## src/rtl/layer_compositor_pipe_if.sv

```systemverilog
// ---------------------------------------------------------------------------
// layer_compositor_pipe_if
// Bus between the layer pattern generators / frame control (master side) and
// the layer compositor (slave side).
//   Master -> slave : pix_valid_in, sof, layer_req, layer_pix, key_color,
//                     key_en_rt, bg_color
//   Slave -> master : pix_valid_out, red, green, blue, sel_idx, sel_none,
//                     conflict_cnt
// layer_pix packs {r,g,b} per layer, layer i at [(i+1)*3*CW-1 : i*3*CW].
// ---------------------------------------------------------------------------
interface layer_compositor_pipe_if #(
    parameter int NUM_LAYERS = 6,
    parameter int CW         = 8,
    parameter int IDXW       = $clog2(NUM_LAYERS)
);
    logic                       pix_valid_in;
    logic                       sof;
    logic [NUM_LAYERS-1:0]      layer_req;
    logic [NUM_LAYERS*3*CW-1:0] layer_pix;
    logic [3*CW-1:0]            key_color;
    logic                       key_en_rt;
    logic [3*CW-1:0]            bg_color;

    logic                       pix_valid_out;
    logic [CW-1:0]              red;
    logic [CW-1:0]              green;
    logic [CW-1:0]              blue;
    logic [IDXW-1:0]            sel_idx;
    logic                       sel_none;
    logic [15:0]                conflict_cnt;

    modport master (
        output pix_valid_in, sof, layer_req, layer_pix, key_color, key_en_rt, bg_color,
        input  pix_valid_out, red, green, blue, sel_idx, sel_none, conflict_cnt
    );

    modport slave (
        input  pix_valid_in, sof, layer_req, layer_pix, key_color, key_en_rt, bg_color,
        output pix_valid_out, red, green, blue, sel_idx, sel_none, conflict_cnt
    );
endinterface

```

## src/rtl/layer_compositor_pipe.sv

```systemverilog
// ---------------------------------------------------------------------------
// layer_compositor_pipe
// Two-stage pixel compositor: per pixel, picks the lowest-index layer that
// requests the pixel and is not colour-keyed out; emits bg_color otherwise.
// Also counts, per frame, the pixels where two or more layers were eligible.
//   clk  : system clock
//   rst  : synchronous active-high reset
//   bus  : layer_compositor_pipe_if.slave (pixel inputs, composited output,
//          selected index, background flag, previous-frame conflict count)
// Latency 2 clk, 1 pixel/clk, no backpressure.
// ---------------------------------------------------------------------------

// Per-layer colour-key comparator (one instance per layer).
module layer_key_cmp #(
    parameter int PW = 24
) (
    input  logic [PW-1:0] pix,
    input  logic [PW-1:0] key,
    input  logic          en,
    output logic          hit
);
    assign hit = en && (pix == key);
endmodule

module layer_compositor_pipe #(
    parameter int NUM_LAYERS = 6,
    parameter int CW         = 8,
    parameter int KEY_EN     = 1,
    parameter int IDXW       = $clog2(NUM_LAYERS)
) (
    input  logic                    clk,
    input  logic                    rst,
    layer_compositor_pipe_if.slave  bus
);
    localparam int PW     = 3 * CW;
    localparam int STAGES = 2;

    // ---------------- stage 1: eligibility + priority pick ----------------
    logic [NUM_LAYERS-1:0][PW-1:0] layerPix;
    logic [NUM_LAYERS-1:0]         keyHit;
    logic [NUM_LAYERS-1:0]         elig;
    logic                          keyOn;

    assign layerPix = bus.layer_pix;
    // With KEY_EN=0 this is constant 0 and the comparators fold away.
    assign keyOn    = (KEY_EN != 0) && bus.key_en_rt;

    genvar g;
    generate
        for (g = 0; g < NUM_LAYERS; g++) begin : gLane
            layer_key_cmp #(.PW(PW)) uKeyCmp (
                .pix (layerPix[g]),
                .key (bus.key_color),
                .en  (keyOn),
                .hit (keyHit[g])
            );
        end
    endgenerate

    assign elig = bus.layer_req & ~keyHit;

    logic [PW-1:0]   winPix;
    logic [IDXW-1:0] winIdx;
    logic            noneC;
    logic            multiC;

    // Scan from the lowest priority upward so the last hit (lowest index)
    // wins. Background is folded in here so stage 1 captures bg_color
    // together with the rest of the pixel's inputs.
    always_comb begin
        winPix = bus.bg_color;
        winIdx = '0;
        for (int i = NUM_LAYERS - 1; i >= 0; i--) begin
            if (elig[i]) begin
                winPix = layerPix[i];
                winIdx = IDXW'(i);
            end
        end
        noneC  = ~|elig;
        // Clearing the lowest set bit leaves something iff >=2 bits were set.
        multiC = |(elig & (elig - NUM_LAYERS'(1)));
    end

    logic [STAGES:1] vldPipe;
    logic [PW-1:0]   s1Pix;
    logic [IDXW-1:0] s1Idx;
    logic            s1None;
    logic            s1Multi;
    logic            s1Sof;

    always_ff @(posedge clk) begin
        if (rst) begin
            vldPipe <= '0;
            s1Pix   <= '0;
            s1Idx   <= '0;
            s1None  <= 1'b1;
            s1Multi <= 1'b0;
            s1Sof   <= 1'b0;
        end else begin
            vldPipe <= {vldPipe[STAGES-1:1], bus.pix_valid_in};
            if (bus.pix_valid_in) begin
                s1Pix   <= winPix;
                s1Idx   <= winIdx;
                s1None  <= noneC;
                s1Multi <= multiC;
                s1Sof   <= bus.sof;
            end
        end
    end

    // ---------------- stage 2: output registers ----------------
    logic [PW-1:0]   outRgb;
    logic [IDXW-1:0] outIdx;
    logic            outNone;

    always_ff @(posedge clk) begin
        if (rst) begin
            outRgb  <= '0;
            outIdx  <= '0;
            outNone <= 1'b1;
        end else if (vldPipe[1]) begin
            outRgb  <= s1Pix;
            outIdx  <= s1Idx;
            outNone <= s1None;
        end
    end

    // ---------------- per-frame conflict counter ----------------
    // Driven from stage 1 so the reported total lands on the same edge that
    // the sof pixel reaches the outputs.
    logic [15:0] runCnt;
    logic [15:0] confCnt;

    always_ff @(posedge clk) begin
        if (rst) begin
            runCnt  <= '0;
            confCnt <= '0;
        end else if (vldPipe[1]) begin
            if (s1Sof) begin
                confCnt <= runCnt;
                runCnt  <= {15'd0, s1Multi};  // sof pixel belongs to the new frame
            end else if (s1Multi && runCnt != 16'hFFFF) begin
                runCnt  <= runCnt + 16'd1;
            end
        end
    end

    assign bus.pix_valid_out = vldPipe[STAGES];
    assign bus.red           = outRgb[3*CW-1:2*CW];
    assign bus.green         = outRgb[2*CW-1:CW];
    assign bus.blue          = outRgb[CW-1:0];
    assign bus.sel_idx       = outIdx;
    assign bus.sel_none      = outNone;
    assign bus.conflict_cnt  = confCnt;

endmodule
```

## src/flat_wrapper.sv

```systemverilog
// flat-port wrapper written by rule: the top's interface ports become plain ports
module layer_compositor_pipe_flat 
#(
    parameter int NUM_LAYERS = 6,
    parameter int CW         = 8,
    parameter int KEY_EN     = 1,
    parameter int IDXW       = $clog2(NUM_LAYERS)
)
  (clk, rst, bus_pix_valid_in, bus_sof, bus_layer_req, bus_layer_pix, bus_key_color, bus_key_en_rt, bus_bg_color, bus_pix_valid_out, bus_red, bus_green, bus_blue, bus_sel_idx, bus_sel_none, bus_conflict_cnt);
  layer_compositor_pipe_if #(.NUM_LAYERS(NUM_LAYERS), .CW(CW), .IDXW(IDXW)) bus_i ();
  input  logic clk;
  input  logic rst;
  input wire logic [$bits(bus_i.pix_valid_in)-1:0] bus_pix_valid_in;
  input wire logic [$bits(bus_i.sof)-1:0] bus_sof;
  input wire logic [$bits(bus_i.layer_req)-1:0] bus_layer_req;
  input wire logic [$bits(bus_i.layer_pix)-1:0] bus_layer_pix;
  input wire logic [$bits(bus_i.key_color)-1:0] bus_key_color;
  input wire logic [$bits(bus_i.key_en_rt)-1:0] bus_key_en_rt;
  input wire logic [$bits(bus_i.bg_color)-1:0] bus_bg_color;
  output wire logic [$bits(bus_i.pix_valid_out)-1:0] bus_pix_valid_out;
  output wire logic [$bits(bus_i.red)-1:0] bus_red;
  output wire logic [$bits(bus_i.green)-1:0] bus_green;
  output wire logic [$bits(bus_i.blue)-1:0] bus_blue;
  output wire logic [$bits(bus_i.sel_idx)-1:0] bus_sel_idx;
  output wire logic [$bits(bus_i.sel_none)-1:0] bus_sel_none;
  output wire logic [$bits(bus_i.conflict_cnt)-1:0] bus_conflict_cnt;
  assign bus_i.pix_valid_in = bus_pix_valid_in;
  assign bus_i.sof = bus_sof;
  assign bus_i.layer_req = bus_layer_req;
  assign bus_i.layer_pix = bus_layer_pix;
  assign bus_i.key_color = bus_key_color;
  assign bus_i.key_en_rt = bus_key_en_rt;
  assign bus_i.bg_color = bus_bg_color;
  assign bus_pix_valid_out = bus_i.pix_valid_out;
  assign bus_red = bus_i.red;
  assign bus_green = bus_i.green;
  assign bus_blue = bus_i.blue;
  assign bus_sel_idx = bus_i.sel_idx;
  assign bus_sel_none = bus_i.sel_none;
  assign bus_conflict_cnt = bus_i.conflict_cnt;
  layer_compositor_pipe #(.NUM_LAYERS(NUM_LAYERS), .CW(CW), .KEY_EN(KEY_EN), .IDXW(IDXW)) u_core (.clk(clk), .rst(rst), .bus(bus_i));
endmodule
```

## config.mk

```make
export PLATFORM = asap7
export DESIGN_NAME = layer_compositor_pipe_flat
export DESIGN_NICKNAME = d
export VERILOG_FILES = /design/src/rtl/layer_compositor_pipe_if.sv /design/src/rtl/layer_compositor_pipe.sv /design/src/flat_wrapper.sv
export SDC_FILE = /design/constraint.sdc
export NUM_CORES = 1
export LEC_CHECK = 0
export ABC_CLOCK_PERIOD_IN_PS = 370
export BUFFER_PORTS_ARGS = -buffer_cell BUFx2_ASAP7_75t_R
export CORE_MARGIN = 0.5
export CORE_UTILIZATION = 54
export CORNER = BC
export CTS_CLUSTER_DIAMETER = 10
export CTS_CLUSTER_SIZE = 20
export DETAILED_ROUTE_END_ITERATION = 12
export GPL_TIMING_DRIVEN = 0
export PLACE_DENSITY = 0.82
export SETUP_SLACK_MARGIN = 20.0
export SLEW_MARGIN = 20
export SYNTH_ARGS = -nofsm -noshare
export SYNTH_HDL_FRONTEND = slang
export SYNTH_SLANG_ARGS = --single-unit
```

## constraint.sdc

```tcl
# times in ps, capacitances in fF
create_clock -name clk -period 370 [get_ports clk]
set_clock_uncertainty 20 [all_clocks]
set_input_delay 74 -clock clk [delete_from_list [all_inputs] [get_ports clk]]
set_output_delay 74 -clock clk [all_outputs]
set_load 1 [all_outputs]
```

**Yosys cells after proc, flatten, opt, wreduce, memory -nomap -nowiden**

Cells that the tools add are included.

- Register bits: 92
- Input bits: 203
- Output and inout bits: 45
- Word-level logic and storage cells: 50

- Add/sub/neg operators: 2
- Equality and inequality tests: 7
- Mux-type cells: 14
- Bitwise logic cells: 3
- Reductions and logical operators: 13

Operators by type and width:

| operator | count |
|---|---|
| $eq 24x24->1 | 6 |
| $mux 24 | 6 |
| $mux 16 | 2 |
| $mux 3 | 6 |
| $add 16x1->16 const B | 1 |
| $ne 16x16->1 const B | 1 |
| $and 6x6->6 | 2 |
| $reduce_or 6->1 | 2 |
| $logic_and 1x1->1 | 7 |
| $not 6->6 | 1 |
| $sub 6x1->6 const B | 1 |
| $reduce_and 2->1 | 2 |
| $reduce_bool 2->1 | 1 |
| $logic_not 1->1 | 1 |

**Logic depth before layout (Yosys ltp)**

Gate-level depths: netlist of run 1.

- Depth in word-level cells: 10
- Depth in mapped cells: 11
- Gate-level depth less buffers: 8

**By module**

From an unflattened synthesis of run 1, not the netlist that was laid out.

- Cell total of the unflattened synthesis: 984
- Area, all modules: 121.539 µm²

By module, submodules not included:

| module | instances | cells each | area an instance (µm²) | sequential area each (µm²) |
|---|---|---|---|---|
| layer_compositor_pipe | 1 | 762 | 91.533 | 26.827 |
| layer_key_cmp | 6 | 37 | 5.001 | 0.000 |

**Worst setup path before layout of run 1**

OpenSTA, ideal clock, no wires.

- Kind: in2reg
- Start point: input port bus_key_color[23]
- End point: register u_core.s1Pix[10]
- Setup time: 15.2 ps
- Arrival: 293.7 ps
- Data required time: 334.8 ps
- Path slack: 41.1 ps
- Cell stages on the path: 11
- Buffers on the path: 3
- Path through: BUFx3 -> XOR2x2 -> OR4x1 -> OR5x1 -> OR4x1 -> OA21x2 -> BUFx6f -> NOR2x2 -> BUFx3 -> OA21x2 -> OA211x2

- Cells in the longest elaborated chain, start to end: 10

RTL lines:

| what | RTL line | source |
|---|---|---|
| start: declaration | flat_wrapper.sv:17 | `input wire logic [$bits(bus_i.key_color)-1:0] bus_key_color;` |
| $eq 24x24->1 | layer_compositor_pipe.sv:22 | `assign hit = en && (pix == key);` |
| $logic_and 1x1->1 | layer_compositor_pipe.sv:22 |  |
| $not 6->6 (*) | layer_compositor_pipe.sv:60 | `assign elig = bus.layer_req & ~keyHit;` |
| $and 6x6->6 (*) | layer_compositor_pipe.sv:60 |  |
| $mux 24 (5 in series) | layer_compositor_pipe.sv:74 | `if (elig[i]) begin` |
| $mux 24 (*) | layer_compositor_pipe.sv:74 |  |
| end signal: assignment | layer_compositor_pipe.sv:102 | `s1Pix <= winPix;` |
| end: declaration | layer_compositor_pipe.sv:85 | `logic [PW-1:0] s1Pix;` |

Every way passes the cells marked *; elsewhere a longest branch is shown, timed or not.
A chain may end at the register's enable or synchronous reset.

**Worst setup path in the final report of run 1**

- Start point: register u_core.runCnt[0]
- End point: register u_core.runCnt[14]

- Cells in the longest elaborated chain, start to end: 4

RTL lines:

| what | RTL line | source |
|---|---|---|
| start: declaration | layer_compositor_pipe.sv:131 | `logic [15:0] runCnt;` |
| start signal: assignment | layer_compositor_pipe.sv:141 | `runCnt <= {15'd0, s1Multi};` |
| start signal: assignment | layer_compositor_pipe.sv:143 | `runCnt <= runCnt + 16'd1;` |
| parallel branches: the longest is 4 deep, another holds $add 16x1->16 | - |  |

Several ways; the timed one is not identified. The select of a mux whose other input is x is not followed.

==> reports/metrics.yaml, run 1 <==
ys_seq_elements: 92
worst_ep_arrival_time_ps: 331
cp_max_fo: 8
multi_input_area_sq_um: 78.28
critPathMaxStageDelay_ps: 46
synth_comb_area_leader: "compound AO/OA/AOI/OAI gates"
htree_levels: 3
drc: 0
cts_buffers: 9
yosys.area_share.simple_pct: 19.22
crit_chain: "BUFx4f > OR3x2 > OR5x1 > OR5x1 > AOI21x1 > OR5x2 > OR3x2 > OR2x2 > AND3x1"
finalCritPeriodShare_pct: 82.92
regToRegEndpoint: "u_core.runCnt[14]"
status: "completed"
std_cell_rows: 54
hold_buffers: 0
antennaDiodeCount: 0
layout_setup_ws_ps: 63.18
min_from: "bus_pix_valid_in"
place_hpwl_mm: 2.883
critPathKind: "reg -> reg"
cts_tree: "built"
syn_nets: 1153
dr.first_iter.drc_count: 364
synth_top_area_share_pct: 23.00
fin_cells: 1300
wirelength_mm: 3.406
grt_overflow: 0
hold_slack_ps: 20.65
slew_violations: 0
setup_violations: 0
n_fill_cell: 1202
first_pass_iters: 4
die_h_um: 15.70
utilization_pct: 65.09
drv_cap: 0
grt_pass1_wl_mm: 4.956
r2r-start: "u_core.runCnt[0]"
startpoint: "u_core.runCnt[0]"
synth.largest_area_cell: "DFFHQNx1"
ir_drop_mv: 2.830
vias: 10580
finalSetupTns_ps: 0
via_per_inst: 8.136
fin_nets: 1390
synthToLayoutAreaGrowth_pct: 19.06
cts_resized: 0
synth_area_leaders: "DFFHQNx1, XOR2x2, OA211x2"
routedWlPerCell_um: 2.620
crit_required_ps: 394
core_sq_um: 213.4
portBuffers: 226
cts_root_buf: "BUFx4"
r2r_setup_slack_ps: 63
yosysWarningCount: 1
dp_slack_ps: 16.82
holdPathEnd: "u_core.vldPipe[1]"
hold_viol_final: 0
critPathCaptureType: "flip-flop"
leakagePower_nw: 89.88
dieArea_sq_um: 246.4
yosysSeqAreaShare_pct: 23.00
synth_fa_ha_area_share_pct: 0.1125
power.total_mw: 1.046
grt_pass1_vias: 9713
synth.avg_cell_area_sq_um: 0.1228
fp.dieW_um: 15.70
post_dp_cell_area_sq_um: 136.3
synth_compound_area_share_pct: 32.49
hold_depth: 2
grt_max_degree: 18
synth_cell_types: 43
fmax_mhz: 3259
drtAntennaViolNets: 0
cts_setup_buffers: 0
synthFlopType: "DFFHQNx1"
synth-xor-area-share_pct: 15.29
max_slew_margin_pct: 82.75
path_clk_slew_ps: 24
place_congestion: 0.6484
synthCells: 950
drive_gt1_share_pct: 54.45
ff_latch_area_sq_um: 26.83
fin_crit_ps: 306.8
cts_buffer_depth: 2
max_slew.worst_pin.slew_ps: 55.19
grt_usage_pct: 16.37
cpMaxStageDelayCell: "OR5x1"
cts.sinks: 92
hold_class: "in -> reg"
worst_r2r_path_depth: 9
syn_area_sq_um: 116.6
place_inst: 1284
initial_core_util_pct: 54.67
cellPowerDensity_nw_per_um2: 7533
start_kind: "flip-flop"
grt_setup_unrepaired: "no"
clkLatencyLatePin_ps: 52
io_pins: 248
postLayoutCellArea_sq_um: 138.9
async_flop_share_pct: 0
## where the power goes
part / switching [mW] / internal, mW / leakage [nW] / total [mW]
clock: 0.150 / 0.113 / 1.68 / 0.263
sequential: 0.0109 / 0.395 / 14.9 / 0.406
combinational: 0.171 / 0.206 / 73.3 / 0.377
total: 0.331 / 0.715 / 89.9 / 1.05
## sequential cells by signal, indices dropped and copies added (netlist names)
signal	flops
u_core.s1Multi	1
u_core.bus.sel_none	1
u_core.vldPipe	2
u_core.runCnt	16
u_core.bus.sel_idx	3
u_core.s1Idx	3
u_core.s1Pix	24
u_core.outRgb	24
u_core.s1Sof	1
u_core.bus.conflict_cnt	16
u_core.s1None	1
## cell usage after synthesis (2+ instances only)
| master | n |
|---|---|
| OA222x2 | 2 |
| AND4x1 | 7 |
| BUFx3 | 12 |
| BUFx2 | 58 |
| OR3x2 | 2 |
| AOI211x1 | 5 |
| BUFx4f | 2 |
| DFFHQNx1 | 92 |
| INVx1 | 113 |
| AND3x1 | 6 |
| NAND2x1 | 85 |
| OA31x2 | 2 |
| OA211x2 | 93 |
| AO222x2 | 5 |
| OR5x1 | 6 |
| AOI22x1 | 11 |
| OA21x2 | 54 |
| NOR3x1 | 5 |
| OR4x1 | 40 |
| OR3x1 | 21 |
| OAI22x1 | 11 |
| OAI21x1 | 8 |
| AND2x2 | 31 |
| AND5x1 | 3 |
| AO22x1 | 19 |
| AO21x1 | 34 |
| AOI21x1 | 13 |
| BUFx6f | 7 |
| NOR2x1 | 7 |
| AO31x2 | 2 |
| XOR2x1 | 2 |
| OR2x2 | 23 |
| XOR2x2 | 94 |
| XNOR2x2 | 15 |
| AO32x1 | 26 |
| AO221x1 | 27 |
## worst max-delay path by stage
stage                   endpoint  slack [ps]
3_3_place_gp    u_core.s1Pix[12]          17
5_1_grt        u_core.runCnt[14]          58
6_report       u_core.runCnt[14]          63
3_5_place_dp    u_core.s1Pix[16]          17
4_1_cts        u_core.runCnt[14]          67
2_1_floorplan   u_core.s1Pix[10]          41
## area by class of cell
class                           count  area share, %
Buffer                             79          4.703
Timing Repair Buffer              226          11.86
Tap cell                          108          2.268
Clock inverter                      5         0.8189
Sequential cell                    92          19.32
Multi-Input combinational cell    665          56.37
Clock buffer                       11          1.060
Inverter                          114          3.601
## critical path, delay by kind of cell (launching register included)
family | cells | cell delay, ps
compound gates | 1 | 18
flops | 1 | 39
simple gates | 7 | 199
buf+inv | 1 | 19
## placed cells by master (no fill, tap or decap), types with 9 or more instances in the layout
master	count
BUFx3	12
AO32x1	26
DFFHQNx1	92
OA211x2	93
AOI21x1	13
AO21x1	34
BUFx2	284
OR3x1	21
OR2x2	23
OAI22x1	11
AO22x1	19
NAND2x1	85
AND2x2	31
XOR2x2	94
XNOR2x2	15
AO221x1	27
OR4x1	40
BUFx4	9
OA21x2	54
AOI22x1	11
INVx1	113
## kinds of logic after synthesis
kind of cell | Yosys count
buffers and inverters | 193
and+or+nand+nor | 239
AOI/OAI and AO/OA | 314
xor gates and xnor gates | 111
DFF | 92
adders and majority gates | 1
## metal layers
metal | part of all wire [%] | wire (um) | up-vias | track usage [%]
M7 | 0 | 0 | - | 0
M6 | 0 | 0 | 2 | 0
M5 | 4.3 | 148 | 4 | 4.576
M4 | 15 | 524 | 194 | 4.848
M3 | 46 | 1573 | 1078 | 32.38
M2 | 34 | 1158 | 5421 | 37.84
M1 | - | - | 3878 | -
(Power assumes the default switching activity.)
==> run 2: changes to the inputs <==
Settings changed: ABC_CLOCK_PERIOD_IN_PS 370 to 320.
Clock period 370 ps to 320 ps, I/O delays scaled along.
==> reports/metrics.yaml, run 2 (synthesized netlist as in run 1, its figures left out) <==
status: "completed"
cpMaxStageDelayCell: "DFFHQNx1"
std_cell_rows: 54
path_buf_inv: 0
grt_max_degree: 20
cp_max_fo: 7
final_cell_mix: "BUFx2, INVx1, XOR2x2"
drv_cap: 0
cts_buffer_depth: 2
hold_class: "in -> reg"
finalSetupTns_ps: 0
post_dp_cell_area_sq_um: 138.3
ir_drop_mv: 3.569
cellPowerDensity_nw_per_um2: 8768
routedWlPerCell_um: 2.596
hold_viol_final: 0
portBuffers: 226
switching_share_pct: 32.18
io_pins: 248
synthToLayoutAreaGrowth_pct: 20.74
finalCritPeriodShare_pct: 90.35
via_per_inst: 8.110
cts_resized: 0
drc: 0
grt_usage_pct: 16.27
place_congestion: 0.6716
critPathKind: "reg -> reg"
cp_top_family: "simple AND/OR/NAND/NOR gates"
clkPwrFrac_pct: 26.0
antennaDiodeCount: 0
dieArea_sq_um: 246.4
place_hpwl_mm: 2.898
postLayoutCellArea_sq_um: 140.8
setup_violations: 0
die_h_um: 15.70
start_kind: "flip-flop"
cts.sinks: 92
fin_nets: 1392
fp.dieW_um: 15.70
internal_power_mw: 0.8373
drive_gt1_share_pct: 54.94
grt_overflow: 0
drtAntennaViolNets: 0
path_common_cell: "OR5x1"
seq_power_share_pct: 38.1
crit_required_ps: 345
crit_chain: "OR3x1 > OR5x1 > OR5x1 > AOI21x1 > OR5x2 > OR3x2 > OR2x2 > AND3x1"
path_clk_slew_ps: 27
clkLatencyLatePin_ps: 53
max_slew.worst_pin.slew_ps: 56.40
grt_pass1_vias: 9627
first_pass_iters: 5
max_slew_margin_pct: 82.38
worst_ep_arrival_time_ps: 314
top_regs: "u_core.outRgb x24, u_core.s1Pix x24"
fin_crit_ps: 289.1
wirelength_mm: 3.380
p_sw_mw: 0.3974
slew_violations: 0
cts_buffers: 9
grt_pass1_wl_mm: 4.918
fmax_mhz: 3459
cts_tree: "built"
dr.first_iter.drc_count: 287
vias: 10560
leakagePower_nw: 92.75
power.total_mw: 1.235
critPathCaptureType: "flip-flop"
grt_setup_unrepaired: "no"
p_comb_share_pct: 35.9
htree_levels: 3
hold_buffers: 0
core_sq_um: 213.4
final_common_cell: "BUFx2"
cts_root_buf: "BUFx4"
critPathMaxStageDelay_ps: 55
initial_core_util_pct: 54.67
run 2: what timing repair did:
item	in CTS	in global routing
pin swaps	1	2
gates cloned	0	0
endpoints found under the setup margin	1	1
setup buffers	1	1
run 2: per-stage QoR:
step	hold slack [ps]	instances	util (%)	setup slack [ps]
2_1_floorplan	22.47	950	-	16.27
6_report	8.379	1302	66.00	30.87
5_1_grt	7.526	1302	66.00	25.76
4_1_cts	9.105	1301	65.96	25.07
3_3_place_gp	24.10	1284	64.81	-20.17
3_5_place_dp	24.59	1284	64.81	-21.42
run 2: power by group through the flow:
stage,Combinational [mW],Clock [mW],Sequential [mW]
6_report,0.444,0.321,0.470
3_5_place_dp,0.438,0,0.487
2_1_floorplan,0.316,0,0.485
4_1_cts,0.439,0.322,0.470
3_3_place_gp,0.436,0,0.486
5_1_grt,0.456,0.335,0.471
run 2: worst paths after layout:
path                    start                   to  slack, ps  depth (start not counted)
min                   bus_sof         u_core.s1Sof          8                          2
min reg2reg     u_core.s1None  u_core.bus.sel_none         25                          2
max reg2reg  u_core.runCnt[3]    u_core.runCnt[14]         31                          8
max          u_core.runCnt[3]    u_core.runCnt[14]         31                          8
run 2: worst reg2reg max path: stages (launching register included):
cell	delay, ps
DFFHQNx1	55
OR3x1	31
OR5x1	39
OR5x1	37
AOI21x1	17
OR5x2	29
OR3x2	18
OR2x2	16
AND3x1	18
run 2: layer usage:
metal,global-route usage [%],wire length [um]
M6,0,0
M7,0,0
M4,4.640,508
M5,6.073,198
M3,32.33,1566
M2,36.20,1107
run 2: area by class of cell:
cell class	count	area, sq um
buffer	79	8.471
clock buffer	10	1.356
clock inverter	6	1.006
fill	1239	72.54
inverter	114	5.074
multi-input combinational	665	78.29
sequential	92	26.83
tap	108	3.149
timing repair buffer	228	16.65
==> run 3: changes to the inputs <==
Settings changed: BUFFER_PORTS_ARGS -buffer_cell BUFx2_ASAP7_75t_R to -buffer_cell BUFx4_ASAP7_75t_R.
==> reports/metrics.yaml, run 3 (synthesized netlist as in run 1, its figures left out) <==
status: "completed"
seq_power_share_pct: 36.9
start_kind: "flip-flop"
portBuffers: 226
antennaDiodeCount: 0
drtAntennaViolNets: 0
max_slew.worst_pin.slew_ps: 56.75
initial_core_util_pct: 54.67
ff_latch_area_sq_um: 26.86
cts_root_buf: "BUFx4"
grt_usage_pct: 16.47
r2r_setup_slack_ps: 27
ir_drop_mv: 3.739
hold_class: "in -> reg"
drive_gt1_share_pct: 55.22
internal_power_mw: 0.8746
clkLatencyLatePin_ps: 53
worst_ep_arrival_time_ps: 320
synthToLayoutAreaGrowth_pct: 26.99
multi_input_area_sq_um: 78.29
first_pass_iters: 4
routedWlPerCell_um: 2.613
leakagePower_nw: 100.8
dr.first_iter.drc_count: 228
critPathKind: "reg -> reg"
htree_levels: 3
grt_max_degree: 20
place_congestion: 0.6811
hold_slack_ps: 16.12
path_buf_inv: 1
grt_pass1_wl_mm: 4.985
cp_top_family: "simple AND/OR/NAND/NOR gates"
drc: 0
cts_buffers: 9
final_cell_mix: "BUFx4, INVx1, XOR2x2"
vias: 10460
critPathCaptureType: "flip-flop"
final_common_cell: "BUFx4"
std_cell_rows: 54
hold_viol_final: 0
dieArea_sq_um: 246.4
drv_cap: 0
hold_buffers: 0
crit_cells: 9
setup_violations: 0
n_fill_cell: 1131
cellPowerDensity_nw_per_um2: 8601
max_slew_margin_pct: 82.27
fp.dieW_um: 15.70
worst_r2r_path_depth: 9
hold_depth: 2
wirelength_mm: 3.410
p_sw_mw: 0.3993
p_comb_share_pct: 37.8
grt_overflow: 0
top_regs: "u_core.outRgb x24, u_core.s1Pix x24"
finalCritPeriodShare_pct: 91.71
crit_chain: "BUFx4f > OR3x2 > OR5x1 > OR5x1 > AOI21x1 > OR5x2 > OR3x2 > OR2x2 > AND3x1"
fin_nets: 1395
core_sq_um: 213.4
cp_max_fo: 8
cts_buffer_depth: 2
finalSetupTns_ps: 0
cpMaxStageDelayCell: "OR5x1"
power.total_mw: 1.274
fmax_mhz: 3408
via_per_inst: 8.012
slew_violations: 0
place_hpwl_mm: 2.930
grt_pass1_vias: 9498
critPathMaxStageDelay_ps: 44
cts.sinks: 92
clkPwrFrac_pct: 25.3
path_clk_slew_ps: 25
die_h_um: 15.70
io_pins: 248
switching_share_pct: 31.34
utilization_pct: 69.42
cts_tree: "built"
fin_crit_ps: 293.5
crit_required_ps: 346
grt_setup_unrepaired: "no"
-- run 3: cell types whose count changed in the layout (fill, tap and decap cells not counted) --
| cell | delta |
|---|---|
| DFFHQNx1 | -2 |
| INVx8 | -2 |
| BUFx2 | -226 |
| DFFHQNx2 | +2 |
| BUFx3 | +2 |
| BUFx4f | +1 |
| CKINVDCx6p67 | +1 |
| BUFx4 | +226 |
| CKINVDCx8 | +1 |
-- run 3: worst paths after layout --
path                                       start                  end
worst max-delay path            u_core.runCnt[0]    u_core.runCnt[14]
worst min-delay path            bus_pix_valid_in    u_core.vldPipe[1]
worst max register to register  u_core.runCnt[0]    u_core.runCnt[14]
worst min register to register     u_core.s1None  u_core.bus.sel_none
-- run 3: power by group through the flow --
stage / Combinational, mW / Clock [mW] / Sequential [mW]
floorplan: 0.316 / 0 / 0.485
global placement: 0.474 / 0 / 0.486
detailed placement: 0.476 / 0 / 0.487
CTS: 0.477 / 0.322 / 0.470
global route: 0.494 / 0.335 / 0.471
finish: 0.482 / 0.322 / 0.470
-- run 3: through the flow --
step / setup WS [ps] / instances / area [sq um]
detailed placement: -19.41 / 1284 / 144.9
CTS: 21.98 / 1300 / 147.6
finish: 26.54 / 1305 / 148.1
global route: 20.73 / 1305 / 148.1
global placement: -18.80 / 1284 / 144.9
floorplan: 16.27 / 950 / 118.7
-- run 3: repair_timing --
item / 4_1_cts / 5_1_grt
pin swaps: 2 / 4
resized for setup: 1 / 2
setup buffers: 0 / 5
endpoints found under the hold margin: 0 / 0
setup endpoints to repair: 1 / 7
-- run 3: cell type report --
| type | count | area share, % |
|---|---|---|
| plain buffers | 79 | 5.739 |
| clock buffers | 10 | 0.9154 |
| well taps | 108 | 2.126 |
| clock inverters | 6 | 0.9351 |
| repair buffers | 231 | 15.87 |
| flip-flops and latches | 92 | 18.13 |
| multi-input cells | 665 | 52.86 |
| inverters | 114 | 3.426 |
-- run 3: metal layers --
| layer | routed length, um | global-route usage, % | up-vias |
|---|---|---|---|
| M1 | - | - | 3888 |
| M4 | 456 | 4.206 | 192 |
| M5 | 165 | 4.958 | 6 |
| M3 | 1615 | 33.21 | 966 |
| M6 | 2 | 0 | 0 |
| M2 | 1169 | 37.61 | 5404 |
| M7 | 0 | 0 | - |
